`config.mk`:
```
export PLATFORM = asap7
export DESIGN_NAME = ntt_butterfly_addsub
export DESIGN_NICKNAME = d
export VERILOG_FILES = /design/src/rtl/ntt_pkg.sv /design/src/rtl/ntt_sync_fifo.sv /design/src/rtl/ntt_butterfly_addsub.sv
export SDC_FILE = /design/constraint.sdc
export NUM_CORES = 1
export LEC_CHECK = 0
export BUFFER_PORTS_ARGS = -buffer_cell BUFx2_ASAP7_75t_R
export CAP_MARGIN = 20
export CORE_ASPECT_RATIO = 0.8
export CORE_MARGIN = 2
export CORE_UTILIZATION = 60
export CORNER = TC
export DETAILED_ROUTE_END_ITERATION = 7
export PLACE_DENSITY = 0.88
export SLEW_MARGIN = 30
export SYNTH_ARGS = -nofsm -noshare
export SYNTH_HDL_FRONTEND = slang
export SYNTH_HIERARCHICAL = 1
export SYNTH_MINIMUM_KEEP_SIZE = 0
export SYNTH_SLANG_ARGS = --single-unit
```
`constraint.sdc`:
```
# times in ps, capacitances in fF
create_clock -name clk_i -period 1530 [get_ports clk_i]
set_clock_uncertainty 5 [all_clocks]
set_input_delay 306 -clock clk_i [delete_from_list [all_inputs] [get_ports clk_i]]
set_output_delay 306 -clock clk_i [all_outputs]
set_load 5 [all_outputs]
```
`src/rtl/ntt_pkg.sv`:
```
// Shared constants, types and helpers for the Kyber NTT butterfly datapath.
package ntt_pkg;

    localparam int unsigned Q        = 3329;
    localparam int unsigned COEF_W   = 12;
    localparam int unsigned RED_W    = 13;
    localparam int unsigned BF_TAG_W = 8;

    typedef logic [COEF_W-1:0] coef_t;
    typedef logic [RED_W-1:0]  red_t;

    typedef struct packed {
        coef_t                x;
        coef_t                y;
        logic [BF_TAG_W-1:0]  tag;
    } butterfly_t;

    // Multiply by the inverse of 2 mod Q: odd values borrow a Q to become even first.
    function automatic coef_t mod_half(input coef_t v);
        red_t t;
        t = v[0] ? (red_t'(v) + red_t'(Q)) : red_t'(v);
        return coef_t'(t >> 1);
    endfunction

endpackage

```
`src/rtl/ntt_sync_fifo.sv`:
```
// Synchronous FIFO with registered head, occupancy count and overflow-drop indication.
module ntt_sync_fifo #(
    parameter int unsigned WIDTH = 8,
    parameter int unsigned DEPTH = 4,
    localparam int unsigned AW   = $clog2(DEPTH)
) (
    input  logic             clk,
    input  logic             rst,
    input  logic             push,
    input  logic [WIDTH-1:0] wdata,
    input  logic             pop,
    output logic             valid,
    output logic [WIDTH-1:0] rdata,
    output logic [AW:0]      count,
    output logic             overflow
);

    logic [WIDTH-1:0] mem [DEPTH];
    logic [AW-1:0]    wr_ptr;
    logic [AW-1:0]    rd_ptr;
    logic [AW:0]      cnt;
    logic             full;
    logic             do_pop;
    logic             do_push;

    assign full     = (cnt == (AW+1)'(DEPTH));
    assign valid    = (cnt != '0);
    assign do_pop   = pop & valid;
    // A pop in the same cycle frees the slot the push lands in.
    assign do_push  = push & (~full | do_pop);
    assign overflow = push & full & ~do_pop;
    assign count    = cnt;
    assign rdata    = valid ? mem[rd_ptr] : '0;

    always_ff @(posedge clk or posedge rst) begin
        if (rst) begin
            wr_ptr <= '0;
            rd_ptr <= '0;
            cnt    <= '0;
        end else begin
            if (do_push) begin
                wr_ptr <= wr_ptr + 1'b1;
            end
            if (do_pop) begin
                rd_ptr <= rd_ptr + 1'b1;
            end
            case ({do_push, do_pop})
                2'b10:   cnt <= cnt + 1'b1;
                2'b01:   cnt <= cnt - 1'b1;
                default: cnt <= cnt;
            endcase
        end
    end

    always_ff @(posedge clk) begin
        if (do_push) begin
            mem[wr_ptr] <= wdata;
        end
    end

endmodule

```
`src/rtl/ntt_butterfly_addsub.sv`:
```
// Butterfly add/sub stage: realigns operand a with the reducer output, forms (a+r, a-r) mod Q,
// optionally halves for INTT, and buffers results behind a credit-gated issue interface.
module ntt_butterfly_addsub
    import ntt_pkg::*;
#(
    parameter int unsigned BARRETT_LAT = 2,
    parameter int unsigned FIFO_DEPTH  = 4,
    parameter int unsigned TAG_W       = 8
) (
    input  logic             clk_i,
    input  logic             rst_i,
    input  logic             issue_valid_i,
    output logic             issue_ready_o,
    input  logic [11:0]      a_i,
    input  logic             mode_i,
    input  logic [TAG_W-1:0] tag_i,
    input  logic [12:0]      r_i,
    output logic             out_valid_o,
    input  logic             out_ready_i,
    output logic [11:0]      x_o,
    output logic [11:0]      y_o,
    output logic [TAG_W-1:0] tag_o,
    output logic             err_o
);

    localparam int unsigned DW  = 2 * COEF_W + TAG_W;
    localparam int unsigned AW  = $clog2(FIFO_DEPTH);
    localparam int unsigned CRW = AW + $clog2(BARRETT_LAT + 1) + 1;

    logic [BARRETT_LAT-1:0] dl_valid;
    logic [BARRETT_LAT-1:0] dl_mode;
    coef_t                  dl_a   [BARRETT_LAT];
    logic [TAG_W-1:0]       dl_tag [BARRETT_LAT];

    logic             issue_fire;
    logic             al_valid;
    logic             al_mode;
    coef_t            al_a;
    logic [TAG_W-1:0] al_tag;

    red_t  sum;
    red_t  diff;
    red_t  diff_q;
    logic  borrow;
    coef_t x_raw;
    coef_t y_raw;
    coef_t x_res;
    coef_t y_res;

    logic [CRW-1:0] inflight;
    logic [AW:0]    fifo_count;
    logic           overflow;
    logic           range_err;
    logic           err_q;
    logic [DW-1:0]  head;

    assign issue_fire = issue_valid_i & issue_ready_o;

    always_ff @(posedge clk_i or posedge rst_i) begin
        if (rst_i) begin
            dl_valid <= '0;
        end else begin
            dl_valid[0] <= issue_fire;
            for (int i = 1; i < BARRETT_LAT; i++) begin
                dl_valid[i] <= dl_valid[i-1];
            end
        end
    end

    // Payload needs no reset: it is only consumed alongside a set valid bit.
    always_ff @(posedge clk_i) begin
        dl_a[0]    <= a_i;
        dl_mode[0] <= mode_i;
        dl_tag[0]  <= tag_i;
        for (int i = 1; i < BARRETT_LAT; i++) begin
            dl_a[i]    <= dl_a[i-1];
            dl_mode[i] <= dl_mode[i-1];
            dl_tag[i]  <= dl_tag[i-1];
        end
    end

    assign al_valid = dl_valid[BARRETT_LAT-1];
    assign al_mode  = dl_mode[BARRETT_LAT-1];
    assign al_a     = dl_a[BARRETT_LAT-1];
    assign al_tag   = dl_tag[BARRETT_LAT-1];

    always_comb begin
        sum    = red_t'(al_a) + r_i;
        x_raw  = (sum >= red_t'(Q)) ? coef_t'(sum - red_t'(Q)) : coef_t'(sum);
        diff   = red_t'(al_a) - r_i;
        borrow = (red_t'(al_a) < r_i);
        diff_q = diff + red_t'(Q);
        y_raw  = borrow ? coef_t'(diff_q) : coef_t'(diff);
        x_res  = al_mode ? mod_half(x_raw) : x_raw;
        y_res  = al_mode ? mod_half(y_raw) : y_raw;
    end

    // Credits count registered FIFO occupancy plus everything still in the reducer.
    always_comb begin
        inflight = '0;
        for (int i = 0; i < BARRETT_LAT; i++) begin
            inflight = inflight + CRW'(dl_valid[i]);
        end
    end

    assign issue_ready_o = (CRW'(fifo_count) + inflight) < CRW'(FIFO_DEPTH);

    assign range_err = al_valid & ((r_i >= red_t'(Q)) | (red_t'(al_a) >= red_t'(Q)));

    always_ff @(posedge clk_i or posedge rst_i) begin
        if (rst_i) begin
            err_q <= 1'b0;
        end else if (overflow | range_err) begin
            err_q <= 1'b1;
        end
    end

    assign err_o = err_q;

    ntt_sync_fifo #(
        .WIDTH (DW),
        .DEPTH (FIFO_DEPTH)
    ) u_fifo (
        .clk      (clk_i),
        .rst      (rst_i),
        .push     (al_valid),
        .wdata    ({x_res, y_res, al_tag}),
        .pop      (out_ready_i),
        .valid    (out_valid_o),
        .rdata    (head),
        .count    (fifo_count),
        .overflow (overflow)
    );

    assign {x_o, y_o, tag_o} = head;

endmodule

```
==> run summary, run 1 <==
=========================================================================
Cell depth of the worst hold path                                       1
Placed standard-cell area                                        153 um^2
Detailed-route via count                                            10500
Starting density of the core                                        0.620
Maximum clock path buffer count                                         2
Area of all placed cells without fillers                         162 um^2
Core Footprint                                                   242 um^2
Combined buffer and inverter count along the critical path              4
Crit path launch type                                        primary input
Shortest clock period the worst path allows after layout           852 ps
Seq/Total Area, Yosys                                               0.355
Global-route usage over all layers                                 0.0861
Part of the total power dissipated in combinational logic           0.520
Routability cong.                                                   0.560
Die area                                                         394 um^2
Final antenna diode count                                               0
Number of antenna-violating nets in the routed design                   0
Vias in the first global route                                       9301
Total number of yosys warnings                                         33
Worst path required time                                          1594 ps
Clock root buffer                                                   BUFx4
Via density per instance                                             7.77
Reported leakage power                                           0.129 uW
End of the worst hold path                                   dl_tag[0][11]
Most frequent cells in the layout                            170 x DFFHQNx1, 164 x AO21x1, 131 x INVx1
Category of the critical setup timing path                      in -> reg
Top delay family on crit path                                simple AND/OR/NAND/NOR gates
Crit-path slowest cell                                              OR4x1
Max-slew violation total from the final report                          0
Number of buffers added to fix hold violations after cts                0
Chain of cells forming the critical path                     BUFx2 > INVx1 > FAx1 > INVx1 > FAx1 > INVx1 > FAx1 > MAJx2 > MAJx2 > XNOR2x2 > OR4x1 > OR3x1 > OR2x2 > AO21x1 > XOR2x2 > OA21x2 > NOR2x1 > XNOR2x2 > AO21x1 > AND3x1 > AO21x2
Switching Power                                                    320 uW
Post-layout net count                                                1274
H-tree depth                                                            4
Half-perimeter wire length after detailed placement               1.90 mm
Unrepaired setup endpoints after global routing                        no
Total negative slack                                                 0 ps
Total Routed Length                                               2.86 mm
M4 routed wirelength                                               323 um
Maximum achievable frequency                                     1170 MHz
Instance count of the mapped netlist                                 1194
Internal power                                                     500 uW
Proportion of power drawn by flip-flops and latches                 0.335
Maximum cell stage delay along the critical path                    44 ps
Largest fanout of any net on the critical path                          6
Buffers inserted during post-CTS setup optimization                     0
Slew margin rel.                                                    0.412
Clock transition at the registers of the reported paths             19 ps
Sinks on Clock Net                                                    180
Ys flop type                                                     DFFHQNx1
Post-route clock period utilization                                 0.557
Site row count                                                         51
Largest net degree at the start of global routing                     130
VDD IR-drop max                                                   1.68 mV
Unique cell type count in the Yosys netlist                            46
DRT Pass-1 Iters                                                        6
# DRC                                                                   0
DRT M2 WL                                                         1.09 mm
Layout cell share with drive strength beyond 1                      0.327
Area Overhead vs Synth                                              7.44%
Mean post-synth cell area                                      0.126 um^2
CTS tree                                                             done
Min-Delay Startpoint                                         dl_tag[0][3]
GRT Residual Overflow                                                   0
Switch share                                                        0.390
Crit path DAT                                                      915 ps
Most common cell after layout, fill and taps aside               DFFHQNx1
Outcome                                                      complete, no violations
Later-pin clock latency in the skew report                          88 ps
Worst r2r dst                                                u_fifo/mem[3][17]
Path class of the lowest-slack min-delay path                  reg -> reg
Logic depth of the worst path, buffers included                        21
Transition time at the pin with the least slew margin              188 ps
Finished Core Util                                                  0.666
Number of max-capacitance violations reported                           0
Post-Syn Area                                                    150 um^2
RR Startpoint                                                 dl_a[0][12]
#FFs+latches synth                                                    180
Crit path capture type                                          flip-flop
Power Dens Cells                                             5080 mW/mm^2
Worst-case reg-to-reg path depth                                       20
Global-route wire length before repair                            4.50 mm
Cells resized by post-CTS repair                                        0
Drt initial violations                                                315
Number of buffers created by CTS                                       17
Clock network fraction of total power                               0.145
Count of final hold-check violations                                    0
Die X                                                             21.7 um
Async set or reset register ratio after synthesis                  0.0556
M3 WL                                                             1.38 mm
Final count of negative-setup-slack endpoints                           0
Die span in y                                                     18.2 um
Slack of the worst reg-to-reg path                                 846 ps
# IOs                                                                  73
Routed length per instance                                        2.12 um
Number of buffers inserted by port buffering                           72
=========================================================================
[worst max path at each step]
stage,end,slack [ps],startpoint
2_1_floorplan,u_fifo/mem[3][17],649,r_i[0]
3_3_place_gp,u_fifo/mem[3][17],565,r_i[1]
3_5_place_dp,u_fifo/mem[3][17],554,r_i[1]
4_1_cts,u_fifo/mem[3][17],631,r_i[1]
5_1_grt,u_fifo/mem[3][17],665,r_i[0]
6_report,u_fifo/mem[3][17],678,r_i[1]
[flip-flops by register name, indices dropped and copies added (netlist names)]
name and count:
u_fifo/mem 128, dl_a 24, dl_tag 16, u_fifo/count 3, dl_mode 2, dl_valid 2
u_fifo/rd_ptr 2, u_fifo/wr_ptr 2, err_o 1
[cell usage after synthesis, types with 2 or more instances]
library cell,count,share of area
DFFHQNx1,170,0.33
AO21x1,164,0.095
INVx1,131,0.038
NAND2x1,85,0.049
NOR2x1,79,0.046
OA211x2,77,0.060
AND3x1,58,0.034
OA21x2,52,0.035
BUFx2,48,0.023
AOI21x1,44,0.034
AND2x2,42,0.024
XNOR2x2,40,0.043
OR3x1,20,0.012
OR2x2,19,0.011
MAJx2,17,0.015
BUFx3,16,0.0093
AO221x1,12,0.012
XOR2x2,12,0.013
AOI211x1,10,0.012
BUFx6f,10,0.0097
DFFASRHQNx1,10,0.025
OR4x1,8,0.0054
AO21x2,7,0.0048
OAI21x1,7,0.0054
AND4x1,6,0.0041
AO32x1,6,0.0047
BUFx4f,5,0.0039
AO31x2,4,0.0062
FAx1,4,0.0054
INVx2,3,0.0012
OA22x2,3,0.0029
OR5x1,3,0.0023
XNOR2x1,3,0.0035
AO211x2,2,0.0031
AO22x1,2,0.0017
AOI221x1,2,0.0027
AOI22x1,2,0.0019
OA31x2,2,0.0029
TIEHIx1,2,0.00058
[area by class of cell]
type                    count  area (um^2)
fillers                  1202         80.9
multi-input cells         798         83.9
well taps                 102         2.97
flip-flops and latches    180         53.4
tie cells                  10        0.437
clock buffers              23         4.39
inverters                 134         5.90
repair buffers             91         8.75
clock inverters             9         1.78
[worst register-to-register path, stage delays in order (launching register included)]
cell	delay (ps)
DFFHQNx1	73
NAND2x1	20
FAx1	24
INVx1	19
FAx1	33
INVx1	21
FAx1	36
MAJx2	38
MAJx2	26
XNOR2x2	44
OR4x1	44
OR3x1	42
OR2x2	32
AO21x1	23
XOR2x2	38
OA21x2	28
NOR2x1	18
XNOR2x2	33
AO21x1	27
AND3x1	28
AO21x2	17
[layer usage]
metal  vias up  part of all wire  track usage
M6           0                 0            0
M3         674              0.48        0.172
M7           -                 0            0
M1        4108                 -            -
M4          71              0.11       0.0243
M5           0             0.022       0.0201
M2        5619              0.38        0.201
[power by group through the flow]
stage	combinational, uW	clock (uW)	sequential [uW]
after CTS	415	119	275
after detailed placement	413	0	280
after floorplan	369	0	275
after global placement	408	0	278
final	427	119	275
after global routing	446	123	278
[cells by family (layout without fill, tap and decap cells)]
logic type      after synthesis  count (layout)  synth area share
fa+ha+maj                    21              21            0.0203
buf+inv                     214             257            0.0862
flops                       180             180             0.355
xor+xnor                     55              55            0.0590
compound gates              398             398             0.287
other cells                   2              10          0.000582
simple gates                324             324             0.192
[through the flow]
stage | hold WS (ps) | total power (uW) | setup slack, ps | std cells
floorplan | 37.4 | 644 | 649 | 1202
global placement | 37.4 | 686 | 565 | 1303
detailed placement | 37.7 | 693 | 554 | 1305
CTS | 33.0 | 809 | 631 | 1337
global route | 32.7 | 847 | 665 | 1347
finish | 31.3 | 820 | 678 | 1347
Power figures use the tool's default switching activity.
==> inputs of run 2 (changes only) <==
--- a/config.mk
+++ b/config.mk
@@ -9,10 +9,10 @@
 export CAP_MARGIN = 20
 export CORE_ASPECT_RATIO = 0.8
 export CORE_MARGIN = 2
-export CORE_UTILIZATION = 60
+export CORE_UTILIZATION = 55
 export CORNER = TC
 export DETAILED_ROUTE_END_ITERATION = 7
-export PLACE_DENSITY = 0.88
+export PLACE_DENSITY = 0.85
 export SLEW_MARGIN = 30
 export SYNTH_ARGS = -nofsm -noshare
 export SYNTH_HDL_FRONTEND = slang
==> constraint.sdc (replaced) <==
# times in ps, capacitances in fF
create_clock -name clk_i -period 690 [get_ports clk_i]
set_clock_uncertainty 5 [all_clocks]
set_input_delay 138 -clock clk_i [delete_from_list [all_inputs] [get_ports clk_i]]
set_output_delay 138 -clock clk_i [all_outputs]
set_load 5 [all_outputs]
==> run summary, run 2 (same netlist as run 1, synthesis figures left out) <==
=======================================================================
Outcome                                                    complete, no violations
Total Routed Length                                             2.95 mm   +3.2%
Max reg flops                                                       128   unchanged
Maximum cell stage delay along the critical path                  77 ps   +33 ps
Total negative slack                                               0 ps   unchanged
FF/Latch Area                                                 53.4 um^2   about the same
Routed length per instance                                      2.10 um   -0.79%
Via density per instance                                           7.62   -2.0%
Number of buffers inserted by port buffering                         72   unchanged
Later-pin clock latency in the skew report                        92 ps   +4 ps
Crit path launch type                                         flip-flop
Post-layout power                                               1850 uW   +130%
Most common cell after layout, fill and taps aside             DFFHQNx1
Number of buffers added to fix hold violations after cts              0   unchanged
Die area                                                       422 um^2   +7.2%
Max-slew violation total from the final report                        0   unchanged
Die span in y                                                   18.8 um   +3.5%
Core Footprint                                                 268 um^2   +11%
Final count of negative-setup-slack endpoints                         0   unchanged
Half-perimeter wire length after detailed placement             2.03 mm   +7.1%
Sinks on Clock Net                                                  180   unchanged
Cells resized by post-CTS repair                                      0   unchanged
VDD IR-drop max                                                 3.67 mV   +120%
Most frequent cells in the layout                          169 x DFFHQNx1, 164 x AO21x1, 131 x INVx1
Area Overhead vs Synth                                            10.0%
Crit path DAT                                                    714 ps   -201 ps
# DRC                                                                 0   unchanged
Slew margin rel.                                                  0.429   +0.0169
Maximum clock path buffer count                                       2   unchanged
Layout cell share with drive strength beyond 1                    0.353   +0.0265
Die X                                                           22.5 um   +3.6%
Vias in the first global route                                     9473   +1.8%
Post-route clock period utilization                               0.934
Clock root buffer                                                 BUFx4
M4 routed wirelength                                             313 um   -3.1%
Reported leakage power                                         0.134 uW   +3.8%
Post-layout net count                                              1322   +3.8%
Routability cong.                                                 0.552   -1.6%
Finished Core Util                                                0.616   -0.0501
Largest net degree at the start of global routing                   130   unchanged
Maximum achievable frequency                                   1550 MHz
M3 WL                                                           1.42 mm   +2.7%
Path class of the lowest-slack min-delay path                reg -> reg
Number of antenna-violating nets in the routed design                 0   unchanged
Starting density of the core                                      0.560   -0.0602
Largest fanout of any net on the critical path                        5   -1
Drt initial violations                                              270   -14%
Category of the critical setup timing path                   reg -> reg
Leading registers by flop count                            u_fifo/mem: 128 flops, dl_a: 24 flops, dl_tag: 16 flops
Site row count                                                       54   +5.9%
GRT Residual Overflow                                                 0   unchanged
CTS tree                                                           done
Crit path capture type                                        flip-flop
Library cell appearing most often on the critical path             FAx1
Shortest clock period the worst path allows after layout         645 ps
Clock transition at the registers of the reported paths           18 ps   about the same
Worst setup slack after placement                              -29.0 ps   -583 ps
Power Dens Cells                                           11200 mW/mm^2   +120%
Final worst setup slack                                         45.4 ps   -633 ps
# fillers                                                          1327   +10%
Unrepaired setup endpoints after global routing                      no
Global-route wire length before repair                          4.63 mm   +2.8%
Final antenna diode count                                             0   unchanged
Detailed-route via count                                          10700   +1.9%
DRT Pass-1 Iters                                                      4   -2
Combined area of the multi-input logic cells                  84.0 um^2   about the same
Chain of cells forming the critical path                   NAND2x2 > FAx1 > INVx1 > FAx1 > INVx1 > FAx1 > MAJx2 > MAJx2 > XNOR2x2 > OR4x1 > OR3x1 > OR2x2 > AO21x1 > XOR2x2 > OA21x2 > NOR2x1 > XNOR2x2 > AO21x1 > AND3x1 > AO21x2
Worst path required time                                         760 ps   -834 ps
Crit-path slowest cell                                         DFFHQNx1
DRT M2 WL                                                       1.16 mm   +6.5%
Number of buffers created by CTS                                     17   unchanged
Buffers inserted during post-CTS setup optimization                   0   unchanged
H-tree depth                                                          4   unchanged
# IOs                                                                73   unchanged
Count of final hold-check violations                                  0   unchanged
Number of max-capacitance violations reported                         0   unchanged
Transition time at the pin with the least slew margin            183 ps   -5.41 ps
Global-route usage over all layers                               0.0834   -0.00276
Largest register by flop count                               u_fifo/mem
=======================================================================
-- run 2: worst paths after layout --
kind	start	endpoint	slack (ps)	cells past startpoint
setup / recovery	dl_a[0][12]	u_fifo/mem[3][17]	45	20
hold / removal	dl_a[0][2]	dl_a[0][14]	34	1
setup reg to reg	dl_a[0][12]	u_fifo/mem[3][17]	45	20
hold reg to reg	dl_a[0][2]	dl_a[0][14]	34	1
max in group asynchronous	rst_i	u_fifo/wr_ptr[1]	599	2
min in group asynchronous	rst_i	dl_valid[0]	47	2
-- run 2: layout make-up --
class,count,share of cell area
Timing Repair Buffer,139,0.0763
Tie cell,10,0.00264
Tap cell,108,0.0190
Clock inverter,9,0.00837
Multi-Input combinational cell,798,0.508
Inverter,134,0.0357
Sequential cell,180,0.323
Clock buffer,23,0.0276
-- run 2: metal layers --
layer / GRT usage / vias up / share of wire
M3: 0.167 / 669 / 0.48
M5: 0.0171 / 0 / 0.019
M7: 0 / - / 0
M6: 0 / 0 / 0
M4: 0.0237 / 58 / 0.11
M1: - / 4205 / -
M2: 0.197 / 5739 / 0.39
-- run 2: critical path: cells and delay by family, from the launching register on --
family	cells	cell delay [ps]
compound gates	4	88
xor+xnor	3	104
fa+ha+maj	5	148
buf+inv	2	42
flops	1	77
simple gates	6	162
-- run 2: metrics by stage --
step | hold WS, ps | cells | instance area (um^2)
finish | 33.7 | 1401 | 165
CTS | 35.0 | 1397 | 164
global placement | 37.5 | 1360 | 157
global route | 33.4 | 1401 | 165
detailed placement | 37.7 | 1365 | 158
floorplan | 37.4 | 1202 | 151
-- run 2: power by group --
| part | total, uW | internal (uW) | switching [uW] | leakage, uW |
|---|---|---|---|---|
| combinational | 971 | 465 | 506 | 0.0853 |
| sequential | 610 | 524 | 86.2 | 0.0408 |
| clock | 271 | 145 | 126 | 0.00802 |
==> inputs of run 3 (changes only) <==
--- a/config.mk
+++ b/config.mk
@@ -7,12 +7,13 @@
 export LEC_CHECK = 0
 export BUFFER_PORTS_ARGS = -buffer_cell BUFx2_ASAP7_75t_R
 export CAP_MARGIN = 20
-export CORE_ASPECT_RATIO = 0.8
+export CORE_ASPECT_RATIO = 0.6
 export CORE_MARGIN = 2
 export CORE_UTILIZATION = 55
 export CORNER = TC
 export DETAILED_ROUTE_END_ITERATION = 7
 export PLACE_DENSITY = 0.85
+export SKIP_CTS_REPAIR_TIMING = 1
 export SLEW_MARGIN = 30
 export SYNTH_ARGS = -nofsm -noshare
 export SYNTH_HDL_FRONTEND = slang
==> run summary, run 3 (same netlist as run 1, synthesis figures left out) <==
=======================================================================
Min-Delay Startpoint                                         dl_a[0][9]
Max-slew violation total from the final report                        0   unchanged
Category of the critical setup timing path                   reg -> reg
Worst path required time                                         750 ps   -10 ps
Layout cell share with drive strength beyond 1                    0.356   +0.00222
Total Routed Length                                             3.06 mm   +3.9%
Worst-case reg-to-reg path depth                                     20   unchanged
Transition time at the pin with the least slew margin            209 ps   +26.3 ps
Site row count                                                       46   -15%
FF/Latch Area                                                 53.4 um^2   about the same
Largest fanout of any net on the critical path                        5   unchanged
Routed length per instance                                      2.20 um   +4.6%
Die span in y                                                   16.8 um   -11%
Slew margin rel.                                                  0.347   -0.0822
Combined area of the multi-input logic cells                  84.0 um^2   unchanged
Final antenna diode count                                             0   unchanged
CTS tree                                                           done
Most common cell after layout, fill and taps aside             DFFHQNx1
Crit path DAT                                                    705 ps   -10 ps
Count of final hold-check violations                                  0   unchanged
Area Overhead vs Synth                                            11.2%
Finished Core Util                                                0.632   +0.0163
Later-pin clock latency in the skew report                        81 ps   -11 ps
Max reg flops                                                       128   unchanged
Largest register by flop count                               u_fifo/mem
Worst r2r dst                                              u_fifo/mem[3][17]
Global-route usage over all layers                               0.0857   +0.00228
End of the worst hold path                                  dl_a[0][21]
Drt initial violations                                              262   -3.0%
# fillers                                                          1266   -4.6%
Post-route clock period utilization                               0.935   about the same
Die X                                                           25.3 um   +13%
# IOs                                                                73   unchanged
Reported leakage power                                         0.137 uW   +2.4%
# DRC                                                                 0   unchanged
Die area                                                       426 um^2   +0.83%
Global-route wire length before repair                          4.84 mm   +4.6%
Total negative slack                                               0 ps   unchanged
Most frequent cells in the layout                          170 x DFFHQNx1, 164 x AO21x1, 131 x INVx1
Outcome                                                    complete, no violations
Via density per instance                                           7.87   +3.3%
Post-layout net count                                              1329   +0.53%
Power Dens Cells                                           11800 mW/mm^2   +5.0%
Path class of the lowest-slack min-delay path                reg -> reg
Routability cong.                                                 0.570   +3.4%
Maximum achievable frequency                                   1550 MHz   about the same
Vias in the first global route                                     9639   +1.8%
Clock root buffer                                                 BUFx8
Detailed-route via count                                          10900   +2.5%
VDD IR-drop max                                                 4.98 mV   +36%
Number of buffers inserted by port buffering                         72   unchanged
GRT Residual Overflow                                                 0   unchanged
Crit path capture type                                        flip-flop
Shortest clock period the worst path allows after layout         645 ps   +0.391 ps
Largest net degree at the start of global routing                    55   -58%
Half-perimeter wire length after detailed placement             2.11 mm   +3.8%
Maximum clock path buffer count                                       2   unchanged
Leading registers by flop count                            u_fifo/mem: 128 flops, dl_a: 24 flops, dl_tag: 16 flops
Crit path launch type                                         flip-flop
Starting density of the core                                      0.569   +0.00896
Number of max-capacitance violations reported                         0   unchanged
Cell depth of the worst hold path                                     1   unchanged
Clock transition at the registers of the reported paths           14 ps   -4 ps
Slack of the worst reg-to-reg path                                45 ps   about the same
Sinks on Clock Net                                                  180   unchanged
DRT Pass-1 Iters                                                      4   unchanged
Number of buffers created by CTS                                     17   unchanged
Number of antenna-violating nets in the routed design                 0   unchanged
Final count of negative-setup-slack endpoints                         0   unchanged
Unrepaired setup endpoints after global routing                      no
RR Startpoint                                               dl_a[0][12]
Core Footprint                                                 264 um^2   -1.6%
H-tree depth                                                          4   unchanged
=======================================================================
[run 3: layout make-up]
class / instances / area share
multi-input cells: 798 / 0.502
flip-flops and latches: 180 / 0.319
repair buffers: 146 / 0.0719
clock buffers: 27 / 0.0486
inverters: 134 / 0.0353
well taps: 92 / 0.0161
clock inverters: 4 / 0.00375
tie cells: 10 / 0.00262
[run 3: metal layers]
metal	global-route usage	vias to the layer above	wire length, um
M6	0	0	0
M1	-	4218	-
M3	0.158	719	1390
M7	0	-	0
M5	0.0195	0	69
M2	0.217	5934	1260
M4	0.0220	70	341
[run 3: stage by stage]
| stage | worst slack (ps) | total power [uW] | hold WS (ps) | instance area, um^2 | std cells |
|---|---|---|---|---|---|
| global placement | -23.1 | 1560 | 37.5 | 158 | 1358 |
| CTS | 45.1 | 1960 | 34.4 | 167 | 1389 |
| detailed placement | -32.3 | 1580 | 37.7 | 158 | 1358 |
| finish | 45.1 | 1970 | 33.0 | 167 | 1391 |
| floorplan | -19.3 | 1430 | 37.4 | 151 | 1202 |
| global route | 27.0 | 2030 | 34.5 | 167 | 1391 |
[run 3: power breakdown]
part | switching, uW | internal, uW
clock network | 133 | 256
registers | 93.5 | 526
logic | 503 | 453
total | 730 | 1240
[run 3: worst max-delay path by stage]
stage,endpoint,depth (start not counted),slack [ps],start
after global placement,u_fifo/mem[3][17],21,-23,r_i[0]
final,u_fifo/mem[3][17],20,45,dl_a[0][12]
after floorplan,u_fifo/mem[3][17],20,-19,r_i[0]
after global routing,u_fifo/mem[3][17],20,27,dl_a[0][12]
after CTS,u_fifo/mem[3][17],20,45,dl_a[0][12]
after detailed placement,u_fifo/mem[3][17],21,-32,r_i[0]
[run 3: critical path, stage by stage (launching register included)]
cell and delay, ps:
DFFHQNx1 78, NAND2x2 17, FAx1 24, INVx1 20, FAx1 32, INVx1 21, FAx1 30, MAJx2 32
MAJx2 25, XNOR2x2 37, OR4x1 42, OR3x1 32, OR2x2 27, AO21x1 24, XOR2x2 34, OA21x2 24
NOR2x1 18, XNOR2x2 33, AO21x1 26, AND3x1 27, AO21x2 18
